This design was run with a modified .lib file in place of the original IHP SG13G2 PDK's. Gate delays, capacitances and power were changed (see the excerpt below), so these are not the results of the original IHP SG13G2. The PDK's .lef, .gds and wire RC files are unchanged.

--- config.mk ---
export PLATFORM = ihp-sg13g2
export DESIGN_NAME = logic_unit_arbiter
export DESIGN_NICKNAME = d
export VERILOG_FILES = /design/src/rtl/logic_unit_arbiter_pkg.sv /design/src/rtl/logic_unit_arbiter_op.sv /design/src/rtl/logic_unit_arbiter.sv
export SDC_FILE = /design/constraint.sdc
export NUM_CORES = 1
export LEC_CHECK = 0
export BUFFER_PORTS_ARGS = -buffer_cell sg13g2_buf_2
export CAP_MARGIN = 20
export CORE_MARGIN = 20
export CORE_UTILIZATION = 37
export CTS_BUF_LIST = sg13g2_buf_4 sg13g2_buf_8
export DETAILED_ROUTE_END_ITERATION = 6
export LIB_FILES = /design/modified/sg13g2_stdcell_typ_1p20V_25C.lib
export MAX_ROUTING_LAYER = Metal4
export PLACE_DENSITY_LB_ADDON = 0.12
export SLEW_MARGIN = 10
export SYNTH_ARGS = -nofsm -noshare
export SYNTH_HDL_FRONTEND = slang
export SYNTH_HIERARCHICAL = 1
export SYNTH_SLANG_ARGS = --single-unit
export TNS_END_PERCENT = 10
--- constraint.sdc ---
create_clock -name clk -period 2 [get_ports clk]
set_input_delay 0.1 -clock clk [delete_from_list [all_inputs] [get_ports clk]]
set_output_delay 0.1 -clock clk [all_outputs]
set_load 0.02 [all_outputs]
--- src/rtl/logic_unit_arbiter_pkg.sv ---
// logic_unit_arbiter_pkg: opcodes and sequencer states shared by the arbiter and its logic unit
package logic_unit_arbiter_pkg;
    localparam logic [1:0] OP_AND = 2'b00;
    localparam logic [1:0] OP_OR  = 2'b01;
    localparam logic [1:0] OP_XOR = 2'b10;
    localparam logic [1:0] OP_NOR = 2'b11;
    typedef enum logic [1:0] {S_IDLE, S_EXEC, S_RESP} state_t;
endpackage

--- src/rtl/logic_unit_arbiter_op.sv ---
// logic_op_32b: combinational bitwise unit; a, b, op in -> z out (AND/OR/XOR/NOR)
module logic_op_32b
    import logic_unit_arbiter_pkg::*;
#(
    parameter int WIDTH = 32
) (
    input  logic [WIDTH-1:0] a,
    input  logic [WIDTH-1:0] b,
    input  logic [1:0]       op,
    output logic [WIDTH-1:0] z
);
    logic [WIDTH-1:0] w_and, w_or, w_xor;
    assign w_and = a & b;
    assign w_or  = a | b;
    assign w_xor = a ^ b;
    assign z = op == OP_AND ? w_and :
               op == OP_OR  ? w_or  :
               op == OP_XOR ? w_xor : ~w_or;
endmodule

--- src/rtl/logic_unit_arbiter.sv ---
// logic_unit_arbiter: round-robin sharing of one bitwise logic unit between two requesters
// ports: clk/rst (async active-high); req0_*/req1_* valid/ready request channels with op, a, b;
//        rsp_valid/rsp_ready response channel carrying rsp_id and rsp_z
module logic_unit_arbiter
    import logic_unit_arbiter_pkg::*;
#(
    parameter int WIDTH = 32
) (
    input  logic             clk,
    input  logic             rst,
    input  logic             req0_valid,
    output logic             req0_ready,
    input  logic [1:0]       req0_op,
    input  logic [WIDTH-1:0] req0_a,
    input  logic [WIDTH-1:0] req0_b,
    input  logic             req1_valid,
    output logic             req1_ready,
    input  logic [1:0]       req1_op,
    input  logic [WIDTH-1:0] req1_a,
    input  logic [WIDTH-1:0] req1_b,
    output logic             rsp_valid,
    output logic             rsp_id,
    output logic [WIDTH-1:0] rsp_z,
    input  logic             rsp_ready
);
    state_t           r_state, w_next;
    logic             r_prio, r_id, w_win, w_hs;
    logic [1:0]       r_op;
    logic [WIDTH-1:0] r_a, r_b, w_z;
    // a lone valid requester wins outright; prio only breaks ties
    assign w_win = (req0_valid && req1_valid) ? r_prio : req1_valid;
    // ready is masked during reset because the async reset forces IDLE immediately
    assign req0_ready = !rst && r_state == S_IDLE && req0_valid && !w_win;
    assign req1_ready = !rst && r_state == S_IDLE && req1_valid && w_win;
    assign w_hs = req0_ready || req1_ready;
    always_ff @(posedge clk or posedge rst) begin
        if (rst) r_state <= S_IDLE;
        else     r_state <= w_next;
    end
    always_comb begin
        w_next = r_state;
        w_next = r_state == S_IDLE ? (w_hs ? S_EXEC : S_IDLE) :
                 r_state == S_EXEC ? S_RESP :
                 (rsp_ready ? S_IDLE : S_RESP);
    end
    always_ff @(posedge clk or posedge rst) begin
        if (rst) begin
            r_prio    <= 1'b0;
            r_id      <= 1'b0;
            r_op      <= '0;
            r_a       <= '0;
            r_b       <= '0;
            rsp_valid <= 1'b0;
            rsp_id    <= 1'b0;
            rsp_z     <= '0;
        end else begin
            if (w_hs) begin
                r_op   <= w_win ? req1_op : req0_op;
                r_a    <= w_win ? req1_a : req0_a;
                r_b    <= w_win ? req1_b : req0_b;
                r_id   <= w_win;
                r_prio <= ~w_win;
            end
            if (r_state == S_EXEC) begin
                rsp_z     <= w_z;
                rsp_id    <= r_id;
                rsp_valid <= 1'b1;
            end
            if (r_state == S_RESP && rsp_ready) rsp_valid <= 1'b0;
        end
    end
    logic_op_32b #(.WIDTH(WIDTH)) u_op (
        .a (r_a),
        .b (r_b),
        .op(r_op),
        .z (w_z)
    );
endmodule
--- ihp-sg13g2_excerpts/config.mk ---
# Some lines of ihp-sg13g2/config.mk
# A value set with ?= is a default, which the design's own settings replace.
export DONT_USE_CELLS += \
sg13g2_lgcp_1 \
sg13g2_sighold \
sg13g2_slgcp_1 \
sg13g2_dfrbp_2
export MIN_ROUTING_LAYER    ?= Metal2
export MAX_ROUTING_LAYER    ?= Metal5
--- ihp-sg13g2_excerpts/tech.lef ---
# Some lines of ihp-sg13g2/lef/sg13g2_tech.lef
LAYER Metal2
  TYPE ROUTING ;
  DIRECTION VERTICAL ;
  PITCH 0.48 ;
  WIDTH 0.20 ;
END Metal2
LAYER Metal3
  TYPE ROUTING ;
  DIRECTION HORIZONTAL ;
  PITCH 0.42 ;
  WIDTH 0.20 ;
END Metal3
LAYER Metal4
  TYPE ROUTING ;
  DIRECTION VERTICAL ;
  PITCH 0.48 ;
  WIDTH 0.20 ;
END Metal4
LAYER Metal5
  TYPE ROUTING ;
  DIRECTION HORIZONTAL ;
  PITCH 0.42 ;
  WIDTH 0.20 ;
END Metal5
# Some lines of ihp-sg13g2/lef/sg13g2_stdcell.lef
SITE CoreSite
  CLASS CORE ;
  SIZE 0.48 BY 3.78 ;
END CoreSite
--- ihp-sg13g2_excerpts/setRC.tcl ---
# Some lines of ihp-sg13g2/setRC.tcl
# kohm/um and pF/um, for estimates until the routed wires are extracted.
set_layer_rc -layer Metal2 -resistance 2.53519E-03 -capacitance 1.69121E-04
set_layer_rc -layer Metal3 -resistance 1.54329E-03 -capacitance 1.82832E-04
set_layer_rc -layer Metal4 -resistance 6.31424E-04 -capacitance 1.66454E-04
set_layer_rc -layer Metal5 -resistance 6.84051E-04 -capacitance 8.57431E-05
set_wire_rc -signal -resistance 2.07259E-03 -capacitance 1.73072E-04
set_wire_rc -clock -resistance 2.48603E-03 -capacitance 1.44812E-04
--- ihp-sg13g2_excerpts/modified/cells.lib ---
/* modified .lib: these are not the original PDK's values */
/* Excerpt of the modified library that the flow read. It holds, for a selection of cell families,
   the type with the most total area after synthesis of the first run. It also covers part of the
   worst setup path after synthesis of the first run. Delay tables are given for some arcs of that
   path, cut to the rows and columns near its slews and loads. Of an arc's conditions, only those
   that set its delay on the path are kept. The other tables are samples, cut to their first index
   points. Other cells, attributes and tables are omitted. */
/* /design/modified/sg13g2_stdcell_typ_1p20V_25C.lib (modified) */
library (sg13g2_stdcell_typ_1p20V_25C) {
  delay_model : table_lookup;
  capacitive_load_unit (1,pf);
  leakage_power_unit : "1pW";
  time_unit : "1ns";
  voltage_unit : "1V";
  nom_voltage : 1.2;
  power_lut_template (POWER_7x7ds1) {
    variable_1 : input_transition_time;
    variable_2 : total_output_net_capacitance;
  }
  lu_table_template (TIMING_DELAY_7x7ds1) {
    variable_1 : input_net_transition;
    variable_2 : total_output_net_capacitance;
  }
  power_lut_template (passive_POWER_7x1ds1) {
    variable_1 : input_transition_time;
  }
  cell (sg13g2_a221oi_1) {
    area : 14.5152;
    cell_leakage_power : 156.277;
    pin (Y) {
      direction : "output";
      function : "!((A1*A2)+(B1*B2)+C1)";
      timing () {
        related_pin : "A2";
        timing_sense : negative_unate;
        timing_type : combinational;
        when : "(A1 * !B1 * !B2 * !C1)";
        cell_fall (TIMING_DELAY_7x7ds1) {
          index_1 ("0.0186, 0.0966, 0.174");
          index_2 ("0.001, 0.0234, 0.039");
          values ( \
            "0.043058, 0.121146, 0.172258", \
            "0.0689469, 0.150276, 0.201583", \
            "0.0874177, 0.176339, 0.22915" \
          );
        }
      }
      internal_power () {
        related_pin : "C1";
        rise_power (POWER_7x7ds1) {
          index_1 ("0.0186, 0.0966, 0.174");
          index_2 ("0.001, 0.0234, 0.039");
          values ( \
            "0.00466671, 0.00505798, 0.00505929", \
            "0.00448729, 0.00475872, 0.00480203", \
            "0.00465583, 0.00476492, 0.00472752" \
          );
        }
      }
    }
    pin (A1) {
      direction : "input";
      capacitance : 0.00255123;
    }
    pin (A2) {
      direction : "input";
      capacitance : 0.00258212;
    }
    pin (B1) {
      direction : "input";
      capacitance : 0.0025151;
    }
    pin (B2) {
      direction : "input";
      capacitance : 0.00259771;
    }
    pin (C1) {
      direction : "input";
      capacitance : 0.00245607;
    }
  }
  cell (sg13g2_and3_1) {
    area : 12.7008;
    cell_leakage_power : 142.262;
    pin (X) {
      direction : "output";
      function : "(A*B*C)";
      timing () {
        related_pin : "B";
        timing_sense : positive_unate;
        timing_type : combinational;
        cell_rise (TIMING_DELAY_7x7ds1) {
          index_1 ("0.0186, 0.0966");
          index_2 ("0.001, 0.0234");
          values ( \
            "0.118926, 0.209486", \
            "0.155737, 0.247163" \
          );
        }
      }
    }
    pin (A) {
      direction : "input";
      capacitance : 0.00248501;
    }
    pin (B) {
      direction : "input";
      capacitance : 0.00246412;
    }
    pin (C) {
      direction : "input";
      capacitance : 0.00247203;
    }
  }
  cell (sg13g2_buf_2) {
    area : 9.072;
    pin (X) {
      direction : "output";
      function : "A";
      timing () {
        related_pin : "A";
        timing_sense : positive_unate;
        timing_type : combinational;
        cell_rise (TIMING_DELAY_7x7ds1) {
          index_1 ("0.0186, 0.0966");
          index_2 ("0.001, 0.0468");
          values ( \
            "0.044294, 0.0996996", \
            "0.0738716, 0.130131" \
          );
        }
      }
    }
    pin (A) {
      direction : "input";
      capacitance : 0.00259307;
    }
  }
  cell (sg13g2_buf_8) {
    area : 23.5872;
    cell_leakage_power : 491.81;
    pin (X) {
      direction : "output";
      function : "A";
    }
    pin (A) {
      direction : "input";
      capacitance : 0.00848012;
    }
  }
  cell (sg13g2_dfrbpq_1) {
    area : 48.9888;
    cell_leakage_power : 423.728;
    pin (Q) {
      direction : "output";
      function : "IQ";
      timing () {
        related_pin : "CLK";
        timing_sense : non_unate;
        timing_type : rising_edge;
        cell_fall (TIMING_DELAY_7x7ds1) {
          index_1 ("0.0186, 0.0966, 0.174");
          index_2 ("0.001, 0.0234");
          values ( \
            "0.160456, 0.217483", \
            "0.19957, 0.256727", \
            "0.225864, 0.282991" \
          );
        }
      }
    }
    pin (CLK) {
      direction : "input";
      capacitance : 0.00290816;
      internal_power () {
        rise_power (passive_POWER_7x1ds1) {
          index_1 ("0.0186, 0.0966");
          values ( \
            "0.0106049, 0.0102341" \
          );
        }
      }
    }
    pin (D) {
      direction : "input";
      capacitance : 0.0014906;
    }
    pin (RESET_B) {
      direction : "input";
      capacitance : 0.00534099;
    }
    ff (IQ,IQN) {
      clear : "RESET_B'";
      clocked_on : "CLK";
      next_state : "D";
    }
  }
  cell (sg13g2_inv_1) {
    area : 5.4432;
    cell_leakage_power : 42.8422;
    pin (Y) {
      direction : "output";
      function : "!(A)";
      timing () {
        related_pin : "A";
        timing_sense : negative_unate;
        timing_type : combinational;
        cell_rise (TIMING_DELAY_7x7ds1) {
          index_1 ("0.0186, 0.0966");
          index_2 ("0.001, 0.0234, 0.039");
          values ( \
            "0.0164518, 0.0679175, 0.10251", \
            "0.0318667, 0.101903, 0.137874" \
          );
        }
      }
    }
    pin (A) {
      direction : "input";
      capacitance : 0.00232263;
    }
  }
  cell (sg13g2_mux2_1) {
    area : 18.144;
    cell_leakage_power : 234.022;
    pin (X) {
      direction : "output";
      function : "(!S*A0)+(S*A1)";
      timing () {
        related_pin : "A0";
        timing_sense : positive_unate;
        timing_type : combinational;
        cell_rise (TIMING_DELAY_7x7ds1) {
          index_1 ("0.0186, 0.0966");
          index_2 ("0.001, 0.0234");
          values ( \
            "0.0521009, 0.0986729", \
            "0.0755211, 0.122313" \
          );
        }
      }
      internal_power () {
        related_pin : "S";
        rise_power (POWER_7x7ds1) {
          index_1 ("0.0186, 0.0966");
          index_2 ("0.001, 0.0234");
          values ( \
            "0.0149767, 0.0156047", \
            "0.014826, 0.0154221" \
          );
        }
      }
    }
    pin (A0) {
      direction : "input";
      capacitance : 0.00289177;
    }
    pin (A1) {
      direction : "input";
      capacitance : 0.00299999;
    }
    pin (S) {
      direction : "input";
      capacitance : 0.00525232;
    }
  }
  cell (sg13g2_nand3b_1) {
    area : 12.7008;
    cell_leakage_power : 130.488;
    pin (Y) {
      direction : "output";
      function : "!(!A_N*B*C)";
      timing () {
        related_pin : "A_N";
        timing_sense : positive_unate;
        timing_type : combinational;
        cell_rise (TIMING_DELAY_7x7ds1) {
          index_1 ("0.0186, 0.0966");
          index_2 ("0.001, 0.0234");
          values ( \
            "0.0593005, 0.12906", \
            "0.0954148, 0.165858" \
          );
        }
      }
    }
    pin (A_N) {
      direction : "input";
      capacitance : 0.00235591;
    }
    pin (B) {
      direction : "input";
      capacitance : 0.00315148;
    }
    pin (C) {
      direction : "input";
      capacitance : 0.00316923;
    }
  }
  cell (sg13g2_nor2_1) {
    area : 7.2576;
    cell_leakage_power : 63.8511;
    pin (Y) {
      direction : "output";
      function : "!(A+B)";
    }
    pin (A) {
      direction : "input";
      capacitance : 0.00234132;
    }
    pin (B) {
      direction : "input";
      capacitance : 0.00224768;
    }
  }
  cell (sg13g2_nor3_2) {
    area : 16.3296;
    pin (Y) {
      direction : "output";
      function : "!(A+B+C)";
      timing () {
        related_pin : "A";
        timing_sense : negative_unate;
        timing_type : combinational;
        cell_rise (TIMING_DELAY_7x7ds1) {
          index_1 ("0.0186, 0.0966");
          index_2 ("0.001, 0.0468, 0.078");
          values ( \
            "0.0816899, 0.32118, 0.48184", \
            "0.111022, 0.353189, 0.51443" \
          );
        }
      }
    }
    pin (A) {
      direction : "input";
      capacitance : 0.00443496;
    }
    pin (B) {
      direction : "input";
      capacitance : 0.00442889;
    }
    pin (C) {
      direction : "input";
      capacitance : 0.00429032;
    }
  }
  cell (sg13g2_o21ai_1) {
    area : 9.072;
    cell_leakage_power : 149.435;
    pin (Y) {
      direction : "output";
      function : "!((A1+A2)*B1)";
      timing () {
        related_pin : "A1";
        timing_sense : negative_unate;
        timing_type : combinational;
        cell_rise (TIMING_DELAY_7x7ds1) {
          index_1 ("0.0186, 0.0966, 0.174");
          index_2 ("0.001, 0.0234, 0.039");
          values ( \
            "0.0561469, 0.187847, 0.278027", \
            "0.0800926, 0.215067, 0.305484", \
            "0.0956626, 0.238363, 0.329111" \
          );
        }
      }
    }
    pin (A1) {
      direction : "input";
      capacitance : 0.0028321;
    }
    pin (A2) {
      direction : "input";
      capacitance : 0.0028061;
    }
    pin (B1) {
      direction : "input";
      capacitance : 0.00269609;
    }
  }
  cell (sg13g2_or2_1) {
    area : 9.072;
    cell_leakage_power : 134.427;
    pin (X) {
      direction : "output";
      function : "(A+B)";
      timing () {
        related_pin : "A";
        timing_sense : positive_unate;
        timing_type : combinational;
        cell_rise (TIMING_DELAY_7x7ds1) {
          index_1 ("0.0186, 0.0966, 0.174");
          index_2 ("0.001, 0.0234, 0.039");
          values ( \
            "0.0377657, 0.0819685, 0.111069", \
            "0.0626654, 0.107219, 0.136354", \
            "0.078723, 0.123859, 0.152967" \
          );
        }
      }
    }
    pin (A) {
      direction : "input";
      capacitance : 0.00281437;
    }
    pin (B) {
      direction : "input";
      capacitance : 0.00261872;
    }
  }
  cell (sg13g2_xor2_1) {
    area : 14.5152;
    cell_leakage_power : 131.22;
    pin (X) {
      direction : "output";
      function : "(A^B)";
      timing () {
        related_pin : "A";
        timing_sense : non_unate;
        timing_type : combinational;
        cell_rise (TIMING_DELAY_7x7ds1) {
          index_1 ("0.0186, 0.0966");
          index_2 ("0.001, 0.0234");
          values ( \
            "0.0540281, 0.175414", \
            "0.0803524, 0.205866" \
          );
        }
      }
    }
    pin (A) {
      direction : "input";
      capacitance : 0.00488348;
    }
    pin (B) {
      direction : "input";
      capacitance : 0.00436527;
    }
  }
}
Results with the modified .lib:
* Use of the excerpt's cells after synthesis of the first run
Instances and area:
- dfrbpq_1 | count 104, area 5094.8 um^2
- mux2_1 | count 67, area 1215.6 um^2
- a221oi_1 | count 66, area 958.0 um^2
- inv_1 | count 136, area 740.3 um^2
- xor2_1 | count 32, area 464.5 um^2
- nand3b_1 | count 30, area 381.0 um^2
- buf_8 | count 11, area 259.5 um^2
- nor2_1 | count 35, area 254.0 um^2
- buf_2 | count 16, area 145.2 um^2
- o21ai_1 | count 3, area 27.2 um^2
- and3_1 | count 2, area 25.4 um^2
- nor3_2 | count 1, area 16.3 um^2
- or2_1 | count 1, area 9.1 um^2
- other types (10) | count 164, area 1398.9 um^2
- total | count 668, area 10989.8 um^2

* Slew, load and delay along the worst setup path after synthesis of the first run
OpenSTA, ideal clock, no wires.
Launch: path type register to register, clock arrival at the launching flip-flop 0.0000 ns
Arcs:
- dfrbpq_1 | arc CLK -> Q, edges rise -> fall, input transition 0.0000 ns, fanout 5, output load 0.0143 pF, cell delay 0.1849 ns
- nor3_2 | arc A -> Y, edges fall -> rise, input transition 0.0546 ns, fanout 1, output load 0.0026 pF, cell delay 0.1038 ns
- buf_2 | arc A -> X, edges rise -> rise, input transition 0.0664 ns, fanout 9, output load 0.0209 pF, cell delay 0.0867 ns
- and3_1 | arc B -> X, edges rise -> rise, input transition 0.0435 ns, fanout 1, output load 0.0026 pF, cell delay 0.1373 ns
- buf_2 | arc A -> X, edges rise -> rise, input transition 0.0373 ns, fanout 4, output load 0.0165 pF, cell delay 0.0702 ns
- buf_2 | arc A -> X, edges rise -> rise, input transition 0.0362 ns, fanout 10, output load 0.0436 pF, cell delay 0.1027 ns
- a221oi_1 | arc A2 -> Y, edges rise -> fall, input transition 0.0775 ns, fanout 1, output load 0.0015 pF, cell delay 0.0644 ns
At the end point: arrival time 0.7501 ns, data required time 1.8668 ns, path slack 1.1167 ns

Results with the modified .lib:
==> metrics, run 1 <==
Critical R2R Capture rsp_z[16]$_DFFE_PP0P_; most frequent CP cell buf_1; post-route setup TNS 0 ps; post-detailed-placement half-perimeter wirelength 21.5 mm; Setup CP Type flop to flop; fraction of layout cells with a size suffix above 1 0.227; sequential area share after synthesis 0.464; Inserted Clock Buffers 17; DRT Metal2 WL 13.9 mm; reg2reg path depth 7; VDD IR max 0.0198 V; post-CTS setup buffers 0; synthesized cell area 11,000 sq um; Placed Cells incl. Taps 873; max-fanout violation count 1; Tot GR Track Use 0.110; sink of the worst hold path r_state[1]$_DFF_PP0_; outcome complete, but fails checks; Metal3 routed WL 12.4 mm; Finished Layout Cells 898; IO Count 173; Well-Tap Cells 0; Hold Crit Depth 2; Clk Tree Root Cell buf_8; die width 212 microns; Mapped Cells 668; final wirelength 26.4 mm; Leakage 924 nW; pre-CTS setup slack 688 ps; Slew @ Worst Pin 234 ps; clock sinks 104; # nets final 1,029; vias in the first global route 5,851; Netlist cell types 23; RR Startpoint r_op[1]$_DFFE_PP0P_; port buffer count 172; CTS tree done; failing checks max-fanout violations; Hold WC Path Type input port to flop; htree depth 4; ANT cells 0; CP max FO 8; r2r setup slk 690 ps; row count 44; Cell Pwr Density 758 nW/um^2; Worst setup SP type flop; Fin Hold WS 38.3 ps; CP bufs+invs 3; post-route ant nets 0; antenna violations before repair 0; DR vias 5,273; RSZ-0062 raised after global routing no; fin. max-slew vios 0; Hold Crit Start rsp_ready; uppermost layer routed Metal4; Post-DP Area 12,600 sq um; minimum clock period 1310 ps; Crit. End Element flop; CP cell instances buf_1, nand2b_1, buf_1, buf_1, mux2_1, nand3_1, mux2_1; clock latency on the worst-skew pair 180 ps; slowest CP cell dfrbpq_1; clk slew on worst S/H paths 30 ps; f_max 764 MHz; # Max-Cap Violations 0; Max clock buf depth 2; Post-CTS Hold Buffers 0; Routed WL per cell 29.4 microns; Worst slew margin 0.907; final instance area 13,100 sq um; worst setup margin 691 ps; worst clock skew 3.91 ps; Yosys reg bits 104; Final Hold Vio Count 0; first-pass GRT wire length 40.7 mm; endpoints failing setup 0; grt total ovfl 0; slowest stage delay, CP 220 ps; final period utilization 0.654; largest net degree at the start of global routing 17; Iter 0 DRT Violations 251; first-pass iteration count of the detailed router 4; initial core utilization 0.385; Worst EP arrival 1370 ps; kind of cell adding the most delay to the critical path buffers and inverters; YS warnings 4; DRC viols 0; # resized after CTS 0; Worst EP required 2060 ps; Die ar. 45,100 sq um; Mapped Nets 805; area of the core 28,600 sq um; area delta synth->final 19.3%; drt via density 5.87; Chip Height 212 microns; GPL Wtd Cong 0.719; Synth Area per Inst 16.5 sq um; Metal4 WL 105 microns
==> layout make-up <==
cell class | count | area, sq um
Clock buffer | 25 | 517
Fill cell | 1750 | 15500
Inverter | 136 | 740
Multi-Input combinational cell | 378 | 4580
Sequential cell | 104 | 5090
Timing Repair Buffer | 255 | 2180
==> per-stage QoR <==
stage / power (mW) / utilization
floorplan: 7.29 / -
global placement: 8.21 / 0.441
detailed placement: 8.29 / 0.441
CTS: 10.0 / 0.459
global route: 10.5 / 0.459
finish: 9.93 / 0.459
==> synth_stat cells (all sizes together) <==
cell type / n / area [sq um]
a21oi: 70 / 635
a221oi: 66 / 958
and2: 1 / 9.07
and3: 2 / 25.4
buf: 50 / 579
dfrbpq: 104 / 5090
inv: 136 / 740
mux2: 67 / 1220
nand2: 34 / 250
nand2b: 2 / 18.1
nand3: 31 / 281
nand3b: 30 / 381
nor2: 35 / 254
nor2b: 3 / 30.8
nor3: 1 / 16.3
o21ai: 3 / 27.2
or2: 1 / 9.07
xor2: 32 / 464
==> cell usage in the layout (no fill, tap or decap), types with 2 or more instances in the layout <==
master / count
buf_2: 174
buf_8: 17
dfrbpq_1: 104
nor2_1: 35
buf_4: 10
inv_1: 136
a221oi_1: 66
mux2_1: 67
buf_1: 79
a21oi_1: 70
nand2b_1: 2
and3_1: 2
nand3_1: 31
nand3b_1: 30
o21ai_1: 3
nand2_1: 33
xor2_1: 32
nor2b_1: 2
==> worst max path at each step <==
| stage | startpoint | to | slack [ps] | cells past startpoint |
|---|---|---|---|---|
| after floorplan | rst | r_a[0]$_DFFE_PP0P_ | 160 | 1 |
| after global placement | r_op[1]$_DFFE_PP0P_ | rsp_z[15]$_DFFE_PP0P_ | 730 | 7 |
| after detailed placement | r_op[1]$_DFFE_PP0P_ | rsp_z[16]$_DFFE_PP0P_ | 690 | 7 |
| after CTS | r_op[1]$_DFFE_PP0P_ | rsp_z[16]$_DFFE_PP0P_ | 670 | 7 |
| after global routing | r_op[1]$_DFFE_PP0P_ | rsp_z[15]$_DFFE_PP0P_ | 550 | 7 |
| final | r_op[1]$_DFFE_PP0P_ | rsp_z[16]$_DFFE_PP0P_ | 690 | 7 |
==> sequential cells by signal, summed over array words and instances (netlist names) <==
signal,flops
r_b,32
rsp_z,32
r_id,1
r_prio,1
rsp_id,1
r_state,2
r_op,2
r_a,32
rsp_valid,1
==> power by group <==
| part | internal, mW | switching [mW] |
|---|---|---|
| clock network | 1.13 | 0.550 |
| logic | 2.20 | 1.51 |
| registers | 3.97 | 0.571 |
| total | 7.30 | 2.63 |
==> cell families after synthesis <==
kind of cell	Yosys count	synth area share
AO/OA/AOI/OAI	139	0.147
XOR/XNOR	32	0.0423
buffers and inverters	186	0.120
flip-flops	104	0.464
multiplexers	67	0.111
AND/OR/NAND/NOR	140	0.116
==> routing by layer <==
metal,vias up,GRT usage
Metal1,2788,-
Metal2,2451,0.191
Metal3,34,0.132
Metal4,0,0
Metal5,-,-
==> worst register-to-register path: stages (launching register included) <==
cell	delay [ps]
dfrbpq_1	220
buf_1	160
nand2b_1	200
buf_1	170
buf_1	160
mux2_1	90
nand3_1	100
mux2_1	80
No activity file was read; power rests on OpenSTA's default activity.
==> run 2, diff against run 1 <==
Clock period 2 ns to 1.2 ns, I/O delays scaled along.
Results with the modified .lib:
==> metrics, run 2 (synthesized netlist as in run 1, its figures left out) <==
outcome complete, but fails checks; failing checks max-fanout violations; area delta synth->final 25.1%; # Max-Cap Violations 0 (unchanged); Worst slew margin 0.903 (-0.00322); Leakage 889 nW (-3.8%); Metal2 GRT Util 0.190 (-0.000197); IO Count 173 (unchanged); Well-Tap Cells 0 (unchanged); f_max 903 MHz; VDD IR max 0.0112 V (-43%); r2r setup slk 130 ps (-560 ps); Worst EP arrival 1050 ps (-320 ps); CTS tree done; area of the core 28,600 sq um (unchanged); Crit path depth 5 (-2); vias in the first global route 5,944 (+1.6%); post-detailed-placement half-perimeter wirelength 22.2 mm (+3.1%); commonest non-fill, non-tap cell in the layout buf_2; slowest stage delay, CP 220 ps (about the same); Cell Pwr Density 1220 nW/um^2 (+62%); largest net degree at the start of global routing 17 (unchanged); DR vias 5,460 (+3.5%); minimum clock period 1110 ps; Final Hold Vio Count 0 (unchanged); NetSw 4.44 mW (+68%); CP cell instances nor3_2, and3_2, buf_8, buf_1, buf_2; Tot GR Track Use 0.113 (+0.00284); CP bufs+invs 3 (unchanged); clock sinks 104 (unchanged); Max clock buf depth 2 (unchanged); Finished Layout Cells 945 (+5.2%); Routed WL per cell 29.0 microns (-1.6%); max-fanout violation count 1 (unchanged); row count 44 (unchanged); CP max FO 8 (unchanged); Worst EP required 1140 ps (-920 ps); fin. max-slew vios 0 (unchanged); commonest non-fill, non-tap cells in the layout buf_2, inv_1, dfrbpq_1; Metal4 GRT Util 0 (unchanged); worst setup margin 92.1 ps (-599 ps); Iter 0 DRT Violations 217 (-14%); slowest CP cell and3_2; Inserted Clock Buffers 17 (unchanged); pre-CTS setup slack 57.7 ps (-631 ps); kind of cell adding the most delay to the critical path simple AND/OR/NAND/NOR gates; first-pass GRT wire length 41.5 mm (+1.9%); Int Pwr 12.4 mW (+70%); first-pass iteration count of the detailed router 5 (+1); CP startpoint r_state[0]$_DFF_PP0_; Post-DP Area 12,800 sq um (+1.8%); port buffer count 172 (unchanged); worst clock skew 3.02 ps (-0.884 ps); initial core utilization 0.385 (unchanged); Critical R2R Capture r_b[18]$_DFFE_PP0P_; reg2reg path depth 6 (-1); Die ar. 45,100 sq um (unchanged); gr busiest metal Metal2; final period utilization 0.923; clock latency on the worst-skew pair 180 ps (about the same); GPL Wtd Cong 0.730 (+1.5%); Worst Setup EP req1_ready; final wirelength 27.4 mm (+3.5%); Chip Height 212 microns (unchanged); clk slew on worst S/H paths 30 ps (about the same); Worst setup SP type flop; # nets final 1,076 (+4.6%); die width 212 microns (unchanged); Hold WC Path Type input port to flop; grt total ovfl 0 (unchanged); htree depth 4 (unchanged); endpoints failing setup 0 (unchanged); Crit. End Element output pin; Reg power frac 0.448 (-0.009); drt via density 5.78 (-1.6%); Setup CP Type flop to output pin; antenna violations before repair 0 (unchanged); ANT cells 0 (unchanged); Clk pwr share 0.167 (-0.002); Metal3 Use GR 0.140 (+0.00740); DRC viols 0 (unchanged); RSZ-0062 raised after global routing yes; final instance area 13,700 sq um (+4.9%); registers with the most flip-flops r_a: 32 flops, r_b: 32 flops, rsp_z: 32 flops; Clk Tree Root Cell buf_8; post-route ant nets 0 (unchanged); Comb pwr share 0.386 (+0.012); fraction of layout cells with a size suffix above 1 0.237 (+0.00987); Placed Cells incl. Taps 894 (+2.4%); Fin Hold WS 19.0 ps (-19.4 ps); RR Startpoint r_state[0]$_DFF_PP0_; Slew @ Worst Pin 242 ps (+8.08 ps); switching part of the total power 0.264 (-0.00155)
[run 2: metrics by stage]
step | total power, mW | TNS (ps) | utilization
6_report | 16.8 | 0 | 0.481
5_1_grt | 17.7 | -20.1 | 0.481
4_1_cts | 16.9 | 0 | 0.473
3_5_place_dp | 14.0 | 0 | 0.449
3_3_place_gp | 13.9 | 0 | 0.449
2_1_floorplan | 12.1 | 0 | -
[run 2: area by class of cell]
class / instances / area, sq um
clock buffers: 25 / 517
multi-input cells: 378 / 4580
repair buffers: 302 / 2820
inverters: 136 / 742
flip-flops and latches: 104 / 5090
fillers: 1744 / 14800
[run 2: tightest hold or removal path, cell delays in order]
cell	delay, ps
buf_2	40
inv_1	20
a221oi_1	40
[run 2: layer usage]
metal | part of all wire | wire length, microns
Metal3 | 0.48 | 13000
Metal4 | 0.0071 | 194
Metal5 | 0 | 0
Metal2 | 0.52 | 14100
[run 2: how the worst min path moves through the flow]
stage	from	end	slack, ps	depth (start not counted)
floorplan	rsp_ready	r_state[1]$_DFF_PP0_	130	1
global placement	rsp_ready	r_state[1]$_DFF_PP0_	200	2
detailed placement	req1_a[4]	r_a[4]$_DFFE_PP0P_	200	3
CTS	req1_a[9]	r_a[9]$_DFFE_PP0P_	0.07	3
global route	req1_a[0]	r_a[0]$_DFFE_PP0P_	0.05	3
finish	req0_b[10]	r_b[10]$_DFFE_PP0P_	20	3
[run 2: what timing repair did]
item,4_1_cts,5_1_grt
hold buffers,10,14
pin swaps,3,0
setup endpoints to repair,2,4
gates cloned,0,0
resized for setup,2,2
setup buffers,2,0
endpoints found under the hold margin,7,11
[run 2: power groups by stage]
| stage | Sequential [mW] | Clock [mW] | Combinational [mW] |
|---|---|---|---|
| after floorplan | 7.59 | 0 | 4.54 |
| after global placement | 7.53 | 0 | 6.35 |
| after detailed placement | 7.57 | 0 | 6.45 |
| after CTS | 7.55 | 2.85 | 6.51 |
| after global routing | 7.71 | 2.98 | 7.05 |
| final | 7.53 | 2.81 | 6.49 |
==> run 3, diff against run 2 <==
Settings changed: CORE_UTILIZATION 37 to 50, MAX_ROUTING_LAYER Metal4 to unset.
Results with the modified .lib:
==> metrics, run 3 (synthesized netlist as in run 1, its figures left out) <==
DRC viols 0 (unchanged); post-detailed-placement half-perimeter wirelength 20.1 mm (-9.4%); reg2reg path depth 6 (unchanged); post-route setup TNS 0 ps (unchanged); Worst slew margin 0.915 (+0.0113); die width 188 microns (-11%); Slew @ Worst Pin 214 ps (-28.3 ps); endpoints failing setup 0 (unchanged); fillers 1,159 (-34%); Max clock buf depth 2 (unchanged); row count 38 (-14%); NetSw 4.29 mW (-3.3%); slowest stage delay, CP 210 ps (about the same); Int Pwr 12.2 mW (-1.5%); clock sinks 104 (unchanged); GPL Wtd Cong 0.582 (-20%); f_max 902 MHz (about the same); Cell Pwr Density 1250 nW/um^2 (+2.1%); slowest CP cell dfrbpq_1; RR Startpoint r_state[0]$_DFF_PP0_; first-pass GRT wire length 38.3 mm (-7.5%); Chip Height 188 microns (-11%); Inserted Clock Buffers 17 (unchanged); Iter 0 DRT Violations 268 (+24%); FF+latch area 5090 sq um (unchanged); Routed WL per cell 27.0 microns (-6.9%); Worst EP arrival 1050 ps (about the same); fin. max-slew vios 0 (unchanged); IO Count 173 (unchanged); most frequent CP cell buf_2; max-fanout violation count 1 (unchanged); htree depth 4 (unchanged); CTS tree done; Multi-input gate area 4580 sq um (unchanged); first-pass iteration count of the detailed router 4 (-1); CP bufs+invs 3 (unchanged); VDD IR max 0.0184 V (+64%); Hold Crit Start req0_b[18]; minimum clock period 1110 ps (+0.962 ps); Tot GR Track Use 0.0930 (-0.0197); Leakage 508 nW (-43%); Setup CP Type flop to output pin; vias in the first global route 5,773 (-2.9%); Worst EP required 1140 ps (about the same); antenna violations before repair 0 (unchanged); worst clock skew 4.02 ps (+0.999 ps); fraction of layout cells with a size suffix above 1 0.237 (about the same); Hold Crit Depth 3 (unchanged); outcome complete, but fails checks; Clk pwr share 0.168 (about the same); RSZ-0062 raised after global routing no; sink of the worst hold path r_b[18]$_DFFE_PP0P_; area delta synth->final 20.1%; port buffer count 172 (unchanged); switching part of the total power 0.260 (-0.00356); drt via density 5.92 (+2.5%); CP cell instances nor3_2, and3_1, buf_2, buf_2, buf_2; final period utilization 0.924 (about the same); Final Util 0.621 (+0.140); r2r setup slk 110 ps (-20 ps); Final Hold Vio Count 0 (unchanged); Critical R2R Capture r_b[12]$_DFFE_PP0P_; CP max FO 8 (unchanged); commonest non-fill, non-tap cell in the layout buf_2; post-route ant nets 0 (unchanged); clock latency on the worst-skew pair 180 ps (about the same); largest net degree at the start of global routing 17 (unchanged); Placed Cells incl. Taps 881 (-1.5%); # nets final 1,038 (-3.5%); final wirelength 24.4 mm (-11%); Reg power frac 0.458 (+0.010); post-CTS setup buffers 0 (-2); Crit path depth 5 (unchanged); ANT cells 0 (unchanged); # Max-Cap Violations 0 (unchanged); Hold WC Path Type input port to flop; grt total ovfl 0 (unchanged); initial core utilization 0.518 (+0.133); Clk Tree Root Cell buf_8; Comb pwr share 0.374 (-0.012); failing checks max-fanout violations; registers with the most flip-flops r_a: 32 flops, r_b: 32 flops, rsp_z: 32 flops; Die ar. 35,400 sq um (-21%); commonest non-fill, non-tap cells in the layout buf_2, inv_1, dfrbpq_1; DR vias 5,370 (-1.6%); pre-CTS setup slack 100 ps (+42.4 ps); Worst setup SP type flop; Well-Tap Cells 0 (unchanged); kind of cell adding the most delay to the critical path simple AND/OR/NAND/NOR gates; worst setup margin 91.2 ps (-0.962 ps); Finished Layout Cells 907 (-4.0%); clk slew on worst S/H paths 30 ps (about the same); Crit. End Element output pin; area of the core 21,200 sq um (-26%)
run 3: cell count changes in the layout (fill, tap and decap cells not counted), sizes merged:
cell | previous run | this run
dlygate4sd3 | 24 | 1
buf | 303 | 288
run 3: routing by layer:
layer,routed length [microns],GRT usage
Metal5,0,0
Metal4,438,0
Metal3,10900,0.149
Metal2,13100,0.232
run 3: layout make-up:
cell class | count | share of cell area
Clock buffer | 25 | 0.0392
Inverter | 136 | 0.0562
Multi-Input combinational cell | 378 | 0.347
Sequential cell | 104 | 0.386
Timing Repair Buffer | 264 | 0.172
run 3: worst max path at each step:
stage / from / to / slack [ps]
after floorplan: rst / r_a[0]$_DFFE_PP0P_ / 160
after global routing: r_state[0]$_DFF_PP0_ / req0_ready / 5
final: r_state[0]$_DFF_PP0_ / req0_ready / 90
after global placement: r_state[1]$_DFF_PP0_ / r_a[18]$_DFFE_PP0P_ / 160
after detailed placement: r_state[1]$_DFF_PP0_ / r_a[17]$_DFFE_PP0P_ / 100
after CTS: r_state[1]$_DFF_PP0_ / req0_ready / 20
run 3: repair_timing:
action | CTS | global route
resized for setup | 0 | 2
hold endpoints to repair | 0 | 1
setup endpoints to repair | 0 | 4
hold buffers | 0 | 1
run 3: worst register-to-register path: stages, from the launching register on:
cell and delay, ps:
dfrbpq_1 210, nor3_2 160, buf_1 150, buf_1 130, buf_1 140, a21oi_1 80, a221oi_1 70
run 3: power by group through the flow:
stage	clock [mW]	combinational, mW	sequential, mW
5_1_grt	2.92	6.71	7.72
6_report	2.76	6.17	7.56
2_1_floorplan	0	4.54	7.59
3_3_place_gp	0	6.01	7.53
4_1_cts	2.80	6.20	7.57
3_5_place_dp	0	6.16	7.60
run 3: through the flow:
step | hold slack (ps) | power [mW] | area (sq um)
finish | 21.2 | 16.5 | 13200
CTS | 1.32 | 16.6 | 13200
detailed placement | 195 | 13.8 | 12700
floorplan | 129 | 12.1 | 11000
global route | 1.99 | 17.4 | 13200
global placement | 197 | 13.5 | 12700
